## config.mk

```make
export PLATFORM = ihp-sg13g2
export DESIGN_NAME = pipe_ctrl
export DESIGN_NICKNAME = d
export VERILOG_FILES = /design/src/rtl/pipe_ctrl_pkg.sv /design/src/rtl/pipe_ctrl_sat_counter.sv /design/src/rtl/pipe_ctrl.sv
export SDC_FILE = /design/constraint.sdc
export NUM_CORES = 1
export LEC_CHECK = 0
export BUFFER_PORTS_ARGS = -buffer_cell sg13g2_buf_2
export CORE_MARGIN = 20
export CORE_UTILIZATION = 49
export DETAILED_ROUTE_END_ITERATION = 10
export PLACE_DENSITY = 0.78
export SLEW_MARGIN = 20
export SYNTH_ARGS = -nofsm -noshare
export SYNTH_HDL_FRONTEND = slang
export SYNTH_SLANG_ARGS = --single-unit
```

## constraint.sdc

```tcl
create_clock -name clk_i -period 1.7 [get_ports clk_i]
set_input_delay 0.17 -clock clk_i [delete_from_list [all_inputs] [get_ports clk_i]]
set_output_delay 0.17 -clock clk_i [all_outputs]
set_load 0.005 [all_outputs]
```

## src/rtl/pipe_ctrl_pkg.sv

```systemverilog
// pipe_ctrl_pkg: shared state encoding and constants for the pipeline controller
package pipe_ctrl_pkg;
  typedef enum logic [1:0] {
    IDLE  = 2'd0,
    RUN   = 2'd1,
    DRAIN = 2'd2,
    DONE  = 2'd3
  } state_t;
  localparam logic [31:0] HALT_OP = 32'h0000_0000;
  localparam int CNT_W_DEF = 32;
endpackage

```

## src/rtl/pipe_ctrl_sat_counter.sv

```systemverilog
// sat_counter: enable-driven up counter with sync clear that holds at all-ones
module sat_counter #(
  parameter int W = 32
) (
  input  logic         clk_i,
  input  logic         rst_n_i,
  input  logic         en,
  input  logic         clr,
  output logic [W-1:0] q
);
  always_ff @(posedge clk_i or negedge rst_n_i)
    if (!rst_n_i) q <= '0;
    else if (clr) q <= '0;
    else if (en && q != '1) q <= q + 1'b1;
endmodule

```

## src/rtl/pipe_ctrl.sv

```systemverilog
// pipe_ctrl: run FSM plus load-use/branch hazard control and performance counters
module pipe_ctrl
  import pipe_ctrl_pkg::*;
#(
  parameter int REG_AW       = 5,
  parameter int CNT_W        = CNT_W_DEF,
  parameter int MAX_CYCLES   = 1000,
  parameter int DRAIN_CYCLES = 3
) (
  input  logic              clk_i,
  input  logic              rst_n_i,
  input  logic              start_i,
  input  logic              halt_i,
  input  logic [REG_AW-1:0] id_rs1_addr_i,
  input  logic [REG_AW-1:0] id_rs2_addr_i,
  input  logic              id_uses_rs2_i,
  input  logic              id_branch_i,
  input  logic              id_cond_i,
  input  logic              ex_memread_i,
  input  logic [REG_AW-1:0] ex_rd_addr_i,
  output logic              pc_we_o,
  output logic              pc_sel_o,
  output logic              ifid_we_o,
  output logic              ifid_flush_o,
  output logic              idex_bubble_o,
  output logic              stall_o,
  output logic              taken_o,
  output logic [1:0]        state_o,
  output logic              done_o,
  output logic [CNT_W-1:0]  stall_cnt_o,
  output logic [CNT_W-1:0]  flush_cnt_o,
  output logic [CNT_W-1:0]  cycle_cnt_o
);
  localparam int DW = DRAIN_CYCLES > 1 ? $clog2(DRAIN_CYCLES) : 1;
  state_t state, nxt;
  logic [DW-1:0] dcnt;
  logic hazard, budget_hit;
  assign hazard = ex_memread_i && ex_rd_addr_i != '0 &&
                  (ex_rd_addr_i == id_rs1_addr_i || (id_uses_rs2_i && ex_rd_addr_i == id_rs2_addr_i));
  assign budget_hit = MAX_CYCLES != 0 && cycle_cnt_o == CNT_W'(MAX_CYCLES - 1);
  assign state_o = state;
  always_ff @(posedge clk_i or negedge rst_n_i)
    if (!rst_n_i) begin
      state  <= IDLE;
      done_o <= 1'b0;
      dcnt   <= '0;
    end else begin
      state  <= nxt;
      done_o <= nxt == DONE;
      if (state == RUN && nxt == DRAIN) dcnt <= DW'(DRAIN_CYCLES - 1);
      else if (state == DRAIN && dcnt != '0) dcnt <= dcnt - 1'b1;
    end
  // Outside RUN the front end is frozen and ID/EX receives bubbles.
  always_comb begin
    nxt           = state;
    pc_we_o       = 1'b0;
    pc_sel_o      = 1'b0;
    ifid_we_o     = 1'b0;
    ifid_flush_o  = 1'b0;
    idex_bubble_o = 1'b1;
    stall_o       = 1'b0;
    taken_o       = 1'b0;
    case (state)
      IDLE:  nxt = start_i ? RUN : IDLE;
      RUN: begin
        if (hazard) stall_o = 1'b1;
        else if (halt_i) ifid_flush_o = 1'b1;
        else begin
          taken_o       = id_branch_i && id_cond_i;
          pc_sel_o      = taken_o;
          ifid_flush_o  = taken_o;
          pc_we_o       = 1'b1;
          ifid_we_o     = 1'b1;
          idex_bubble_o = 1'b0;
        end
        nxt = (halt_i && !hazard) || budget_hit ? DRAIN : start_i ? RUN : IDLE;
      end
      DRAIN: begin
        ifid_flush_o = 1'b1;
        nxt          = dcnt == '0 ? DONE : DRAIN;
      end
      default: nxt = DONE;
    endcase
  end
  sat_counter #(.W(CNT_W)) u_stall_cnt (
    .clk_i(clk_i), .rst_n_i(rst_n_i), .en(stall_o), .clr(1'b0), .q(stall_cnt_o)
  );
  sat_counter #(.W(CNT_W)) u_flush_cnt (
    .clk_i(clk_i), .rst_n_i(rst_n_i), .en(taken_o), .clr(1'b0), .q(flush_cnt_o)
  );
  sat_counter #(.W(CNT_W)) u_cycle_cnt (
    .clk_i(clk_i), .rst_n_i(rst_n_i), .en(state == RUN || state == DRAIN), .clr(1'b0), .q(cycle_cnt_o)
  );
endmodule

```

### Word level (Yosys, flattened, before mapping)

Cells that the tools add are included.

* input port bits: 23
* register bits after elaboration: 101
* logic and storage cells: 59

* eq/ne operators: 10
* multiplexer cells: 20
* reduce and logical (&&, ||, !) cells: 19
* add/sub/neg operators: 4

Operator list (number)
* adder 32 x 1 -> 32 bit (second input constant): 3
* != test 32 bit (second input constant): 3
* equality test 32 x 10 -> 1 bit (second input constant): 1
* two-way mux 1 bit: 15
* equality test 5 bit: 2
* logical AND 1 bit: 10
* equality test 2 bit (second input constant): 3
* two-way mux 2 bit: 3
* one-hot mux 2 bit (3 select lines): 1
* nonzero test 5 bit: 1
* logical NOT 2 bit: 2
* nonzero test 2 bit: 2
* logical OR 1 bit: 3
* equality test 2 x 1 -> 1 bit (second input constant): 1
* one-hot mux 1 bit (2 select lines): 1
* subtractor 2 x 1 -> 2 bit (second input constant): 1
* logical NOT 1 bit: 1

### Longest topological paths before layout

Gate-level depths: netlist (run 1).

* depth in word-level cells: 12
* mapped depth: 10
* mapped depth without buffers: 6

### By module

From an unflattened synthesis (run 1), not the netlist that was laid out.

* cells, all modules: 648
* area, all modules: 10530.7 um^2

By module, submodules not included
* sat_counter: area an instance 3155.2 um^2, cells each 190, instances 3
* pipe_ctrl: area an instance 1065.0 um^2, cells each 78, instances 1

### Worst setup path after synthesis (run 1)

No wires, ideal clock.

* path kind: register to register
* start point: reg u_stall_cnt.q[0]
* end point: reg u_stall_cnt.q[30]
* arrival time: 1469 ps
* path slack: 113 ps
* clock period less this slack: 1587 ps
* data required time: 1581 ps
* cell stages (with the launch flop): 8
* library setup time: 119 ps
* cell sequence: dfrbpq_1 -> and4_1 -> buf_8 -> nand4_1 -> or4_1 -> nor4_2 -> nand4_1 -> mux2_1

* cells in the longest elaborated chain, start to end: 2
* elaborated cells on any way between the ends: 3

RTL lines
* start: declaration: line pipe_ctrl_sat_counter.sv:9 `output logic [W-1:0] q`
* start signal: assignment: line pipe_ctrl_sat_counter.sv:14 `else if (en && q != '1) q <= q + 1'b1;`
* parallel branches: the longest is 2 deep, another holds adder 32 x 1 -> 32 bit

Parallel ways; which one is timed is not known.
A chain may end at the register's enable or synchronous reset.

### Worst setup path in the final report (run 1)

* start point: reg u_cycle_cnt.q[0]
* end point: reg u_cycle_cnt.q[23]

* cells in the longest elaborated chain, start to end: 2
* elaborated cells on any way between the ends: 3

RTL lines (line)
* start: declaration: pipe_ctrl_sat_counter.sv:9
* start signal: assignment: pipe_ctrl_sat_counter.sv:14
* parallel branches: the longest is 2 deep, another holds adder 32 x 1 -> 32 bit

Parallel ways; which one is timed is not known.

==> impl_results.html, run 1 <==
<table>
<tr><th>Metric</th><th>Value</th></tr>
<tr><th colspan="2">Detailed routing</th></tr>
<tr><td>Count of nets left with antenna violations after detail routing</td><td>0</td></tr>
<tr><td>WL Metal4</td><td>383 um</td></tr>
<tr><td>Number of DRC violations after detailed-routing iteration 0</td><td>181</td></tr>
<tr><td>Per-cell routed wire length</td><td>27.1 um</td></tr>
<tr><td>Metal3 Routed Length</td><td>7550 um</td></tr>
<tr><td>Via-per-instance ratio</td><td>6.10</td></tr>
<tr><td>Via count</td><td>4,104</td></tr>
<tr><td>Metal2 WL</td><td>10,300 um</td></tr>
<tr><td>DR pass1 iterations</td><td>4</td></tr>
<tr><td>Number of DRC violations after detailed routing</td><td>0</td></tr>
<tr><td>Final Routed Wirelength</td><td>18,300 um</td></tr>
<tr><th colspan="2">Floorplan</th></tr>
<tr><td>Number of top-level design ports</td><td>129</td></tr>
<tr><td>Initial core utilization</td><td>51.1%</td></tr>
<tr><td>FP Rows</td><td>35</td></tr>
<tr><td>Die height</td><td>178 um</td></tr>
<tr><td>Total core area</td><td>0.0182 mm^2</td></tr>
<tr><td>Tap Count</td><td>0</td></tr>
<tr><td>Die boundary width</td><td>178 um</td></tr>
<tr><td>Die area</td><td>0.0315 mm^2</td></tr>
<tr><th colspan="2">Synth</th></tr>
<tr><td>Avg Inst Size Synth</td><td>18.3 um^2</td></tr>
<tr><td>Synth top area share</td><td>53.3%</td></tr>
<tr><td>Synthesized instance count</td><td>507</td></tr>
<tr><td>Syn Nets</td><td>530</td></tr>
<tr><td>Total standard cell area after synthesis</td><td>0.00928 mm^2</td></tr>
<tr><td>Top post-synthesis cells by area</td><td>sg13g2_dfrbpq_1, sg13g2_xnor2_1, sg13g2_xor2_1, sg13g2_nand4_1, sg13g2_nand3_1</td></tr>
<tr><td>Sequential share of the synthesized area</td><td>53.3%</td></tr>
<tr><td>Cell accounting for the most synthesized area</td><td>sg13g2_dfrbpq_1</td></tr>
<tr><td>Synth warn</td><td>1</td></tr>
<tr><td>Dominant synthesized flop cell</td><td>sg13g2_dfrbpq_1</td></tr>
<tr><td>Number of distinct library cell variants in the gate-level netlist after synthesis</td><td>27</td></tr>
<tr><td>Synthesized flop and latch total</td><td>101</td></tr>
<tr><th colspan="2">Final layout</th></tr>
<tr><td>Antenna diodes</td><td>0</td></tr>
<tr><td>Layout-stage area growth over the synthesis result</td><td>18.5%</td></tr>
<tr><td>Proportion of layout cells with a drive suffix above 1</td><td>23.2%</td></tr>
<tr><td>Most common cell after layout, fill and taps aside</td><td>sg13g2_buf_2</td></tr>
<tr><td>Fin cells</td><td>673</td></tr>
<tr><td>Total of fill cells in the finished design</td><td>925</td></tr>
<tr><td>Nets</td><td>687</td></tr>
<tr><td>Leading cell types in the layout, fill and taps excluded</td><td>sg13g2_buf_2, sg13g2_dfrbpq_1, sg13g2_xnor2_1, sg13g2_nand2_1, sg13g2_inv_1</td></tr>
<tr><th colspan="2">Global route</th></tr>
<tr><td>First-pass GRT wire length</td><td>28,300 um</td></tr>
<tr><td>Initial antenna violation count</td><td>0</td></tr>
<tr><td>Overflow left after global routing</td><td>0</td></tr>
<tr><td>Maximum number of pins on one net before global-route repair</td><td>17</td></tr>
<tr><td>Overall routing resource usage</td><td>7.87%</td></tr>
<tr><td>Via count of the first global-routing pass</td><td>4,215</td></tr>
<tr><th colspan="2">STA</th></tr>
<tr><td>Clock skew after layout</td><td>0.00856 ns</td></tr>
<tr><td>Min cycle time layout</td><td>1.58 ns</td></tr>
<tr><td>Final Cycle Share</td><td>92.7%</td></tr>
<tr><td>Achievable frequency</td><td>635 MHz</td></tr>
<tr><td>Number of max-slew violations in the final report</td><td>0</td></tr>
<tr><td>Setup repair after global routing missed its margin</td><td>false</td></tr>
<tr><td>Sum of negative setup slack</td><td>0 ns</td></tr>
<tr><td>Slack of the critical path</td><td>0.125 ns</td></tr>
<tr><td>Number of endpoints with negative hold slack in the final report</td><td>0</td></tr>
<tr><td>Slew at the pin closest to its max-slew limit</td><td>0.323 ns</td></tr>
<tr><td>Final-report setup violation count</td><td>0</td></tr>
<tr><td>Slew Limit Headroom</td><td>87.1%</td></tr>
<tr><td>Pins over their fanout limit</td><td>1</td></tr>
<tr><th colspan="2">CTS</th></tr>
<tr><td>Clock network latency to the later pin of the worst-skew pair</td><td>0.34 ns</td></tr>
<tr><td>TritonCTS clock tree</td><td>done</td></tr>
<tr><td>Clock sinks</td><td>101</td></tr>
<tr><td>Setup repair bufs after CTS</td><td>0</td></tr>
<tr><td>Number of hold buffers added after cts</td><td>0</td></tr>
<tr><td>Number of gates resized after CTS</td><td>0</td></tr>
<tr><td>Clock-pin slew of the registers on the worst-case setup and hold paths</td><td>0.04 ns</td></tr>
<tr><td>Clock root cell</td><td>sg13g2_buf_4</td></tr>
<tr><td>Max clock buf depth</td><td>2</td></tr>
<tr><td>Number of buffers created by CTS</td><td>17</td></tr>
<tr><td>H-tree level count</td><td>4</td></tr>
<tr><th colspan="2">Min path</th></tr>
<tr><td>Hold/Removal Path Class</td><td>input port to flop</td></tr>
<tr><th colspan="2">Power and ir drop</th></tr>
<tr><td>Total power</td><td>4620 uW</td></tr>
<tr><td>IR drop worst, VDD</td><td>0.0130 V</td></tr>
<tr><td>Static leakage</td><td>0.515 uW</td></tr>
<tr><td>Areal power density over the cells</td><td>420 mW/mm^2</td></tr>
<tr><th colspan="2">Critical path</th></tr>
<tr><td>Slowest Stage Delay on Critical Path</td><td>0.24 ns</td></tr>
<tr><td>Number of buffer and inverter stages on the critical path</td><td>0</td></tr>
<tr><td>Critical path's slowest cell</td><td>sg13g2_dfrbpq_1</td></tr>
<tr><td>Worst setup EP type</td><td>flop</td></tr>
<tr><td>CP required</td><td>1.91 ns</td></tr>
<tr><td>Crit-path cells</td><td>and4_1 -&gt; nand4_1 -&gt; nor3_1 -&gt; nand3_1 -&gt; nor3_1 -&gt; xor2_1</td></tr>
<tr><td>Family with the most delay on the worst path</td><td>simple AND/OR/NAND/NOR gates</td></tr>
<tr><td>Setup crit start kind</td><td>flop</td></tr>
<tr><td>Critical path's most frequent cell</td><td>sg13g2_nor3_1</td></tr>
<tr><td>CP max FO</td><td>6</td></tr>
<tr><td>Worst path arrival time</td><td>1.79 ns</td></tr>
<tr><td>Kind of critical path</td><td>flop to flop</td></tr>
<tr><th colspan="2">Placement</th></tr>
<tr><td>Port buffer count</td><td>128</td></tr>
<tr><td>Post-placement cell count</td><td>645</td></tr>
<tr><td>Pre-CTS setup slack</td><td>0.0770 ns</td></tr>
<tr><td>Placer Congestion</td><td>0.505</td></tr>
<tr><td>Total half-perimeter wirelength after legalization and detailed placement</td><td>14,600 um</td></tr>
<tr><th colspan="2">Run status</th></tr>
<tr><td>Status</td><td>finished with violations</td></tr>
<tr><td>Failing checks</td><td>fanout limit</td></tr>
<tr><th colspan="2">Job</th></tr>
<tr><td>Max_cap viols</td><td>0</td></tr>
</table>
## where the power goes
group	total [uW]	switching (uW)	internal [uW]
sequential	3180	10.1	3170
clock	1330	595	730
combinational	108	63.3	44.3
## final timing paths
| check | from | end | slack, ns | cells past startpoint |
|---|---|---|---|---|
| worst min-delay path | start_i | state_o[0] | 0.03 | 3 |
| worst max-delay path | u_cycle_cnt.q[0] | u_cycle_cnt.q[23] | 0.12 | 6 |
| min in group asynchronous | rst_n_i | u_stall_cnt.q[28] | 0.21 | 2 |
| max in group asynchronous | rst_n_i | u_flush_cnt.q[28] | 1.10 | 3 |
| worst max register to register | u_cycle_cnt.q[0] | u_cycle_cnt.q[23] | 0.12 | 6 |
| worst min register to register | u_flush_cnt.q[20] | u_flush_cnt.q[20] | 0.29 | 1 |
## registers in the layout, summed over array words and instances (netlist names)
name and flops:
dcnt 2, state_o 2, u_stall_cnt.q 32, u_cycle_cnt.q 32, u_flush_cnt.q 32, done_o 1
## cell families (layout without fill, tap and decap cells)
| kind of cell | after synthesis | in the layout | synth area share [%] |
|---|---|---|---|
| simple gates | 230 | 230 | 24.3 |
| xor+xnor | 94 | 94 | 14.7 |
| flops | 101 | 101 | 53.3 |
| buf+inv | 53 | 219 | 3.89 |
| compound gates | 21 | 21 | 2.19 |
| mux | 8 | 8 | 1.56 |
## through the flow
step / utilization, % / area [um^2] / hold slack (ns)
floorplan: - / 9280 / 0.267
global placement: 58.0 / 10500 / 0.278
detailed placement: 58.0 / 10500 / 0.283
CTS: 60.5 / 11000 / 0.0206
global route: 60.5 / 11000 / 0.0123
finish: 60.5 / 11000 / 0.0342
## per-layer routing
layer   up-vias  share of wire (%)  global-route usage, %
Metal2     1878                 57                   21.0
Metal1     2146                  -                      -
Metal5        -                  0                      0
Metal4        0                2.1                      0
Metal3       80                 41                   11.6
## worst min-delay path, stage by stage
cell             delay, ns
sg13g2_buf_2          0.07
sg13g2_nand2b_1       0.04
sg13g2_o21ai_1        0.06
## cell type report
| cell class | count | area, um^2 | share of cell area (%) |
|---|---|---|---|
| Clock buffer | 17 | 392 | 3.57 |
| Multi-Input combinational cell | 353 | 3970 | 36.1 |
| Timing Repair Buffer | 169 | 1500 | 13.7 |
| Sequential cell | 101 | 4950 | 45.0 |
| Inverter | 22 | 120 | 1.09 |
| Clock inverter | 11 | 59.9 | 0.545 |
## cells in the mapped netlist (3+ instances only)
cell	count
sg13g2_dfrbpq_1	101
sg13g2_buf_1	30
sg13g2_nand3_1	32
sg13g2_o21ai_1	14
sg13g2_nand2b_1	8
sg13g2_or2_1	5
sg13g2_and3_1	16
sg13g2_mux2_1	8
sg13g2_xnor2_1	62
sg13g2_nor4_1	19
sg13g2_nand3b_1	6
sg13g2_a21oi_1	3
sg13g2_nand2_1	33
sg13g2_inv_1	22
sg13g2_xor2_1	32
sg13g2_nand4_1	31
sg13g2_and2_1	21
sg13g2_or4_1	3
sg13g2_nor3_1	22
sg13g2_a21o_1	3
sg13g2_nor2_1	20
sg13g2_and4_1	11
No activity file was read; power rests on OpenSTA's default activity.
==> run 2: changes to the inputs <==
Settings changed: BUFFER_PORTS_ARGS -buffer_cell sg13g2_buf_2 to not set, CORE_UTILIZATION 49 to 55, DONT_BUFFER_PORTS set to 1, PLACE_DENSITY 0.78 to 0.74.
Clock period 1.7 ns to 2 ns, I/O delays scaled along.
==> impl_results.html, run 2 (synthesized netlist as in run 1, its figures left out) <==
<table>
<tr><th>Metric</th><th>Value</th></tr>
<tr><th colspan="2">Run status</th></tr>
<tr><td>Status</td><td>finished with violations</td></tr>
<tr><td>Failing checks</td><td>hold timing, fanout limit</td></tr>
<tr><th colspan="2">STA</th></tr>
<tr><td>Slew Limit Headroom</td><td>85.2% (-1.9 points)</td></tr>
<tr><td>Final-report setup violation count</td><td>0 (unchanged)</td></tr>
<tr><td>Number of endpoints with negative hold slack in the final report</td><td>36 (+36)</td></tr>
<tr><td>Final Cycle Share</td><td>86.7% (-6.0 points)</td></tr>
<tr><td>Final Hold Slack</td><td>-0.0217 ns (-0.0559 ns)</td></tr>
<tr><td>Clock skew after layout</td><td>0.00424 ns (-0.00433 ns)</td></tr>
<tr><td>Achievable frequency</td><td>577 MHz (-9.1%)</td></tr>
<tr><td>Pins over their fanout limit</td><td>1 (unchanged)</td></tr>
<tr><td>Slew at the pin closest to its max-slew limit</td><td>0.371 ns (+0.0478 ns)</td></tr>
<tr><td>Number of max-slew violations in the final report</td><td>0 (unchanged)</td></tr>
<tr><td>Sum of negative setup slack</td><td>0 ns (unchanged)</td></tr>
<tr><td>Min cycle time layout</td><td>1.73 ns (+0.158 ns)</td></tr>
<tr><td>Slack of the critical path</td><td>0.267 ns (+0.142 ns)</td></tr>
<tr><td>Setup repair after global routing missed its margin</td><td>false</td></tr>
<tr><th colspan="2">Final layout</th></tr>
<tr><td>Biggest regs</td><td>u_cycle_cnt.q (32), u_flush_cnt.q (32), u_stall_cnt.q (32)</td></tr>
<tr><td>Final core area utilization</td><td>59.8% (-0.74 points)</td></tr>
<tr><td>Antenna diodes</td><td>0 (unchanged)</td></tr>
<tr><td>Leading cell types in the layout, fill and taps excluded</td><td>sg13g2_dfrbpq_1, sg13g2_xnor2_1, sg13g2_nand2_1, sg13g2_inv_1</td></tr>
<tr><td>Layout-stage area growth over the synthesis result</td><td>4.19%</td></tr>
<tr><td>Proportion of layout cells with a drive suffix above 1</td><td>4.01% (-19 points)</td></tr>
<tr><td>Total of fill cells in the finished design</td><td>784 (-15%)</td></tr>
<tr><td>Most common cell after layout, fill and taps aside</td><td>sg13g2_dfrbpq_1</td></tr>
<tr><td>Nets</td><td>538 (-22%)</td></tr>
<tr><th colspan="2">Floorplan</th></tr>
<tr><td>Total core area</td><td>0.0162 mm^2 (-11%)</td></tr>
<tr><td>Tap Count</td><td>0 (unchanged)</td></tr>
<tr><td>Die height</td><td>170 um (-4.3%)</td></tr>
<tr><td>Die area</td><td>0.0289 mm^2 (-8.5%)</td></tr>
<tr><td>FP Rows</td><td>33 (-5.7%)</td></tr>
<tr><td>Number of top-level design ports</td><td>129 (unchanged)</td></tr>
<tr><td>Die boundary width</td><td>170 um (-4.3%)</td></tr>
<tr><td>Initial core utilization</td><td>57.4% (+6.3 points)</td></tr>
<tr><th colspan="2">CTS</th></tr>
<tr><td>Max clock buf depth</td><td>2 (unchanged)</td></tr>
<tr><td>Clock sinks</td><td>101 (unchanged)</td></tr>
<tr><td>TritonCTS clock tree</td><td>done</td></tr>
<tr><td>Clock network latency to the later pin of the worst-skew pair</td><td>0.33 ns (about the same)</td></tr>
<tr><td>Number of hold buffers added after cts</td><td>2 (+2)</td></tr>
<tr><td>Clock root cell</td><td>sg13g2_buf_4</td></tr>
<tr><td>Number of gates resized after CTS</td><td>0 (unchanged)</td></tr>
<tr><td>Clock-pin slew of the registers on the worst-case setup and hold paths</td><td>0.04 ns (about the same)</td></tr>
<tr><td>Setup repair bufs after CTS</td><td>0 (unchanged)</td></tr>
<tr><td>Number of buffers created by CTS</td><td>17 (unchanged)</td></tr>
<tr><td>H-tree level count</td><td>4 (unchanged)</td></tr>
<tr><th colspan="2">Critical path</th></tr>
<tr><td>Number of buffer and inverter stages on the critical path</td><td>1 (+1)</td></tr>
<tr><td>Kind of critical path</td><td>flop to flop</td></tr>
<tr><td>Slowest Stage Delay on Critical Path</td><td>0.26 ns (+0.02 ns)</td></tr>
<tr><td>Worst setup EP type</td><td>flop</td></tr>
<tr><td>Startpoint of the most critical register-to-register path</td><td>u_stall_cnt.q[0]</td></tr>
<tr><td>Critical path's slowest cell</td><td>sg13g2_dfrbpq_1</td></tr>
<tr><td>Family with the most delay on the worst path</td><td>simple AND/OR/NAND/NOR gates</td></tr>
<tr><td>Critical path's most frequent cell</td><td>sg13g2_nand4_1</td></tr>
<tr><td>Crit-path cells</td><td>and4_1 -&gt; nand4_1 -&gt; or4_1 -&gt; nor4_2 -&gt; buf_1 -&gt; nand4_1 -&gt; xnor2_1</td></tr>
<tr><td>Worst path arrival time</td><td>1.95 ns (+0.16 ns)</td></tr>
<tr><td>Setup slack on the worst flop-to-flop path</td><td>0.27 ns (+0.14 ns)</td></tr>
<tr><td>R2R cell count</td><td>7 (+1)</td></tr>
<tr><td>Capture instance of the worst register-to-register path</td><td>u_stall_cnt.q[24]</td></tr>
<tr><td>CP max FO</td><td>6 (unchanged)</td></tr>
<tr><td>Setup crit start kind</td><td>flop</td></tr>
<tr><td>CP required</td><td>2.21 ns (+0.30 ns)</td></tr>
<tr><th colspan="2">Detailed routing</th></tr>
<tr><td>Via-per-instance ratio</td><td>6.70 (+9.8%)</td></tr>
<tr><td>Number of DRC violations after detailed-routing iteration 0</td><td>205 (+13%)</td></tr>
<tr><td>Count of nets left with antenna violations after detail routing</td><td>0 (unchanged)</td></tr>
<tr><td>Via count</td><td>3,510 (-14%)</td></tr>
<tr><td>Per-cell routed wire length</td><td>30.4 um (+12%)</td></tr>
<tr><td>DR pass1 iterations</td><td>4 (unchanged)</td></tr>
<tr><td>Number of DRC violations after detailed routing</td><td>0 (unchanged)</td></tr>
<tr><td>Final Routed Wirelength</td><td>15,900 um (-13%)</td></tr>
<tr><th colspan="2">Global route</th></tr>
<tr><td>Overall routing resource usage</td><td>7.60% (-0.27 points)</td></tr>
<tr><td>Overflow left after global routing</td><td>0 (unchanged)</td></tr>
<tr><td>Initial antenna violation count</td><td>0 (unchanged)</td></tr>
<tr><td>Via count of the first global-routing pass</td><td>3,470 (-18%)</td></tr>
<tr><td>Maximum number of pins on one net before global-route repair</td><td>99 (+82)</td></tr>
<tr><td>First-pass GRT wire length</td><td>24,700 um (-13%)</td></tr>
<tr><th colspan="2">Placement</th></tr>
<tr><td>Pre-CTS setup slack</td><td>0.281 ns (+0.204 ns)</td></tr>
<tr><td>Port buffer count</td><td>0 (-100%)</td></tr>
<tr><td>Placer Congestion</td><td>0.510 (+0.97%)</td></tr>
<tr><td>Total half-perimeter wirelength after legalization and detailed placement</td><td>12,200 um (-16%)</td></tr>
<tr><th colspan="2">Power and ir drop</th></tr>
<tr><td>Static leakage</td><td>0.459 uW (-11%)</td></tr>
<tr><td>Areal power density over the cells</td><td>399 mW/mm^2 (-5.0%)</td></tr>
<tr><td>IR drop worst, VDD</td><td>0.00800 V (-38%)</td></tr>
<tr><th colspan="2">Job</th></tr>
<tr><td>Max_cap viols</td><td>0 (unchanged)</td></tr>
<tr><th colspan="2">Min path</th></tr>
<tr><td>Hold/Removal Path Class</td><td>input port to asynchronous set/reset pin</td></tr>
</table>
-- run 2: cell count changes in the layout (fill, tap and decap cells not counted), sizes merged --
cell | previous run | this run
buf | 186 | 34
dlygate4sd3 | 0 | 3
-- run 2: through the flow --
step                      cell area (um^2)  hold WS [ns]  cells  total power (uW)
after global routing                  9660       0.00774    524              3960
after detailed placement              9160         0.300    493              2770
final                                 9660       -0.0217    524              3860
after CTS                             9650       0.00177    523              3890
after floorplan                       9280         0.272    507              2760
after global placement                9160         0.296    493              2770
-- run 2: where the power goes --
part	total [uW]	internal, uW	switching [uW]
sequential	2710	2700	10.7
clock	1110	620	490
combinational	35.1	18.7	16.3
-- run 2: layout make-up --
class / count / area (um^2) / area share, %
inverters: 22 / 120 / 1.24
flip-flops and latches: 101 / 4950 / 51.2
repair buffers: 20 / 178 / 1.84
clock buffers: 17 / 392 / 4.06
multi-input cells: 353 / 3970 / 41.0
clock inverters: 11 / 59.9 / 0.620
-- run 2: worst max path at each step --
| stage | slack [ns] | end | cells past startpoint | from |
|---|---|---|---|---|
| after floorplan | 0.41 | u_stall_cnt.q[30] | 7 | u_stall_cnt.q[0] |
| after global placement | 0.32 | u_stall_cnt.q[24] | 7 | u_stall_cnt.q[0] |
| after detailed placement | 0.28 | u_stall_cnt.q[24] | 7 | u_stall_cnt.q[0] |
| after CTS | 0.27 | u_stall_cnt.q[24] | 7 | u_stall_cnt.q[0] |
| after global routing | 0.11 | u_stall_cnt.q[24] | 7 | u_stall_cnt.q[0] |
| final | 0.27 | u_stall_cnt.q[24] | 7 | u_stall_cnt.q[0] |
-- run 2: routing by layer --
metal | track usage (%) | share of wire (%) | vias up | wire length (um)
Metal5 | 0 | 0 | - | 0
Metal4 | 0 | 1.3 | 0 | 207
Metal3 | 10.7 | 41 | 37 | 6460
Metal2 | 21.0 | 58 | 1626 | 9260
Metal1 | - | - | 1847 | -
==> run 3: changes to the inputs <==
Settings changed: PLACE_DENSITY 0.74 to not set, PLACE_DENSITY_LB_ADDON set to 0.05.
Clock period 2 ns to 1.8 ns, I/O delays scaled along.
==> impl_results.html, run 3 (synthesized netlist as in run 1, its figures left out) <==
<table>
<tr><th>Metric</th><th>Value</th></tr>
<tr><th colspan="2">Placement</th></tr>
<tr><td>Placer Congestion</td><td>0.543 (+6.4%)</td></tr>
<tr><td>Port buffer count</td><td>0 (unchanged)</td></tr>
<tr><td>Post-placement cell count</td><td>500 (+1.4%)</td></tr>
<tr><td>Total half-perimeter wirelength after legalization and detailed placement</td><td>12,700 um (+4.1%)</td></tr>
<tr><th colspan="2">Floorplan</th></tr>
<tr><td>Initial core utilization</td><td>57.4% (unchanged)</td></tr>
<tr><td>FP Rows</td><td>33 (unchanged)</td></tr>
<tr><td>Tap Count</td><td>0 (unchanged)</td></tr>
<tr><td>Die area</td><td>0.0289 mm^2 (unchanged)</td></tr>
<tr><td>Die height</td><td>170 um (unchanged)</td></tr>
<tr><td>Number of top-level design ports</td><td>129 (unchanged)</td></tr>
<tr><td>Total core area</td><td>0.0162 mm^2 (unchanged)</td></tr>
<tr><td>Die boundary width</td><td>170 um (unchanged)</td></tr>
<tr><th colspan="2">CTS</th></tr>
<tr><td>Clock network latency to the later pin of the worst-skew pair</td><td>0.34 ns (about the same)</td></tr>
<tr><td>Setup repair bufs after CTS</td><td>0 (unchanged)</td></tr>
<tr><td>Clock root cell</td><td>sg13g2_buf_4</td></tr>
<tr><td>Clock-pin slew of the registers on the worst-case setup and hold paths</td><td>0.04 ns (about the same)</td></tr>
<tr><td>H-tree level count</td><td>4 (unchanged)</td></tr>
<tr><td>TritonCTS clock tree</td><td>done</td></tr>
<tr><td>Number of buffers created by CTS</td><td>17 (unchanged)</td></tr>
<tr><td>Max clock buf depth</td><td>2 (unchanged)</td></tr>
<tr><td>Clock sinks</td><td>101 (unchanged)</td></tr>
<tr><th colspan="2">Power and ir drop</th></tr>
<tr><td>IR drop worst, VDD</td><td>0.00825 V (+3.1%)</td></tr>
<tr><td>Static leakage</td><td>0.445 uW (-3.1%)</td></tr>
<tr><td>Areal power density over the cells</td><td>439 mW/mm^2 (+10%)</td></tr>
<tr><th colspan="2">Critical path</th></tr>
<tr><td>Setup slack on the worst flop-to-flop path</td><td>0.17 ns (-0.09 ns)</td></tr>
<tr><td>Worst setup EP type</td><td>flop</td></tr>
<tr><td>CP required</td><td>2.00 ns (-0.21 ns)</td></tr>
<tr><td>Setup crit start kind</td><td>flop</td></tr>
<tr><td>Startpoint of the most critical register-to-register path</td><td>u_stall_cnt.q[1]</td></tr>
<tr><td>Worst path arrival time</td><td>1.83 ns (-0.12 ns)</td></tr>
<tr><td>R2R cell count</td><td>9 (+2)</td></tr>
<tr><td>Kind of critical path</td><td>flop to flop</td></tr>
<tr><td>CP max FO</td><td>8 (+2)</td></tr>
<tr><td>Capture instance of the worst register-to-register path</td><td>u_stall_cnt.q[15]</td></tr>
<tr><th colspan="2">Global route</th></tr>
<tr><td>Maximum number of pins on one net before global-route repair</td><td>56 (-43%)</td></tr>
<tr><td>Overall routing resource usage</td><td>7.90% (+0.30 points)</td></tr>
<tr><td>Overflow left after global routing</td><td>0 (unchanged)</td></tr>
<tr><td>First-pass GRT wire length</td><td>25,500 um (+3.1%)</td></tr>
<tr><td>Via count of the first global-routing pass</td><td>3,662 (+5.5%)</td></tr>
<tr><td>Initial antenna violation count</td><td>0 (unchanged)</td></tr>
<tr><th colspan="2">STA</th></tr>
<tr><td>Slew at the pin closest to its max-slew limit</td><td>0.420 ns (+0.0488 ns)</td></tr>
<tr><td>Achievable frequency</td><td>615 MHz (+6.5%)</td></tr>
<tr><td>Pins over their fanout limit</td><td>3 (+2)</td></tr>
<tr><td>Final-report setup violation count</td><td>0 (unchanged)</td></tr>
<tr><td>Number of max-slew violations in the final report</td><td>0 (unchanged)</td></tr>
<tr><td>Final Cycle Share</td><td>90.4% (+3.7 points)</td></tr>
<tr><td>Clock skew after layout</td><td>0.00426 ns (+0.0000190 ns)</td></tr>
<tr><td>Setup repair after global routing missed its margin</td><td>false</td></tr>
<tr><td>Number of endpoints with negative hold slack in the final report</td><td>0 (-100%)</td></tr>
<tr><td>Min cycle time layout</td><td>1.63 ns (-0.106 ns)</td></tr>
<tr><td>Slew Limit Headroom</td><td>83.3% (-1.9 points)</td></tr>
<tr><td>Sum of negative setup slack</td><td>0 ns (unchanged)</td></tr>
<tr><th colspan="2">Final layout</th></tr>
<tr><td>Layout-stage area growth over the synthesis result</td><td>6.38%</td></tr>
<tr><td>Proportion of layout cells with a drive suffix above 1</td><td>4.44% (+0.43 points)</td></tr>
<tr><td>Most common cell after layout, fill and taps aside</td><td>sg13g2_dfrbpq_1</td></tr>
<tr><td>Fin cells</td><td>541 (+3.2%)</td></tr>
<tr><td>Total of fill cells in the finished design</td><td>809 (+3.2%)</td></tr>
<tr><td>Footprint of the flip-flops and latches</td><td>0.00495 mm^2 (unchanged)</td></tr>
<tr><td>Leading cell types in the layout, fill and taps excluded</td><td>sg13g2_dfrbpq_1, sg13g2_xnor2_1, sg13g2_nand2_1, sg13g2_inv_1</td></tr>
<tr><td>Multi-input combinational cell area</td><td>0.00397 mm^2 (+0.18%)</td></tr>
<tr><td>Biggest regs</td><td>u_cycle_cnt.q (32), u_flush_cnt.q (32), u_stall_cnt.q (32)</td></tr>
<tr><td>Antenna diodes</td><td>0 (unchanged)</td></tr>
<tr><td>Nets</td><td>555 (+3.2%)</td></tr>
<tr><th colspan="2">Detailed routing</th></tr>
<tr><td>Count of nets left with antenna violations after detail routing</td><td>0 (unchanged)</td></tr>
<tr><td>Number of DRC violations after detailed-routing iteration 0</td><td>154 (-25%)</td></tr>
<tr><td>Via-per-instance ratio</td><td>6.78 (+1.3%)</td></tr>
<tr><td>Final Routed Wirelength</td><td>17,400 um (+9.3%)</td></tr>
<tr><td>Per-cell routed wire length</td><td>32.2 um (+5.9%)</td></tr>
<tr><td>DR pass1 iterations</td><td>4 (unchanged)</td></tr>
<tr><td>Via count</td><td>3,670 (+4.6%)</td></tr>
<tr><td>Number of DRC violations after detailed routing</td><td>0 (unchanged)</td></tr>
<tr><th colspan="2">Job</th></tr>
<tr><td>Max_cap viols</td><td>0 (unchanged)</td></tr>
<tr><th colspan="2">Run status</th></tr>
<tr><td>Status</td><td>finished with violations</td></tr>
<tr><td>Failing checks</td><td>fanout limit</td></tr>
<tr><th colspan="2">Min path</th></tr>
<tr><td>Hold/Removal Path Class</td><td>input port to asynchronous set/reset pin</td></tr>
</table>
run 3: layout make-up:
| class | instances | area share [%] |
|---|---|---|
| Sequential cell | 101 | 50.1 |
| Multi-Input combinational cell | 353 | 40.3 |
| Clock buffer | 17 | 3.97 |
| Timing Repair Buffer | 37 | 3.79 |
| Inverter | 22 | 1.21 |
| Clock inverter | 11 | 0.607 |
run 3: how the worst max path moves through the flow:
stage                           from                end  slack [ns]  cells past startpoint
floorplan           u_stall_cnt.q[0]  u_stall_cnt.q[30]        0.21                      7
global placement     ex_rd_addr_i[0]   u_stall_cnt.q[3]        0.17                      8
detailed placement   ex_rd_addr_i[3]  u_stall_cnt.q[16]        0.16                      8
CTS                 u_cycle_cnt.q[0]  u_cycle_cnt.q[23]        0.16                      6
global route        u_stall_cnt.q[1]  u_stall_cnt.q[15]       0.008                      9
finish              u_stall_cnt.q[1]  u_stall_cnt.q[15]        0.17                      9
run 3: worst max-delay path, cell delays in order (launching register included):
cell,delay [ns]
sg13g2_dfrbpq_1,0.24
sg13g2_and4_1,0.24
sg13g2_nand4_1,0.15
sg13g2_buf_1,0.12
sg13g2_nor4_1,0.17
sg13g2_nor4_1,0.08
sg13g2_buf_1,0.14
sg13g2_buf_1,0.16
sg13g2_nand3_1,0.09
sg13g2_xnor2_1,0.10
run 3: layer usage:
| metal | global-route usage [%] | vias up | share of wire, % | wire length, um |
|---|---|---|---|---|
| Metal5 | 0 | - | 0 | 0 |
| Metal4 | 0.0319 | 0 | 1.5 | 265 |
| Metal3 | 12.5 | 68 | 46 | 7940 |
| Metal2 | 20.0 | 1722 | 53 | 9210 |
| Metal1 | - | 1880 | - | - |
run 3: what timing repair did:
item	4_1_cts	5_1_grt
hold buffers	3	3
setup endpoints to repair	0	2
endpoints found under the hold margin	42	14
resized for setup	0	1
run 3: where the power goes:
part	internal (uW)	switching, uW
registers	3000	11.3
logic	30.0	47.3
clock network	689	553
run 3: stage by stage:
stage               utilization (%)  setup slack, ns  hold slack [ns]  cell area, um^2  power, uW
global route                   61.0          0.00783           0.0439             9870       4440
global placement               57.1            0.174            0.293             9230       3080
detailed placement             57.1            0.156            0.302             9230       3080
CTS                            60.2            0.161          0.00646             9730       4330
floorplan                         -            0.213            0.272             9280       3070
finish                         61.0            0.173           0.0550             9870       4330
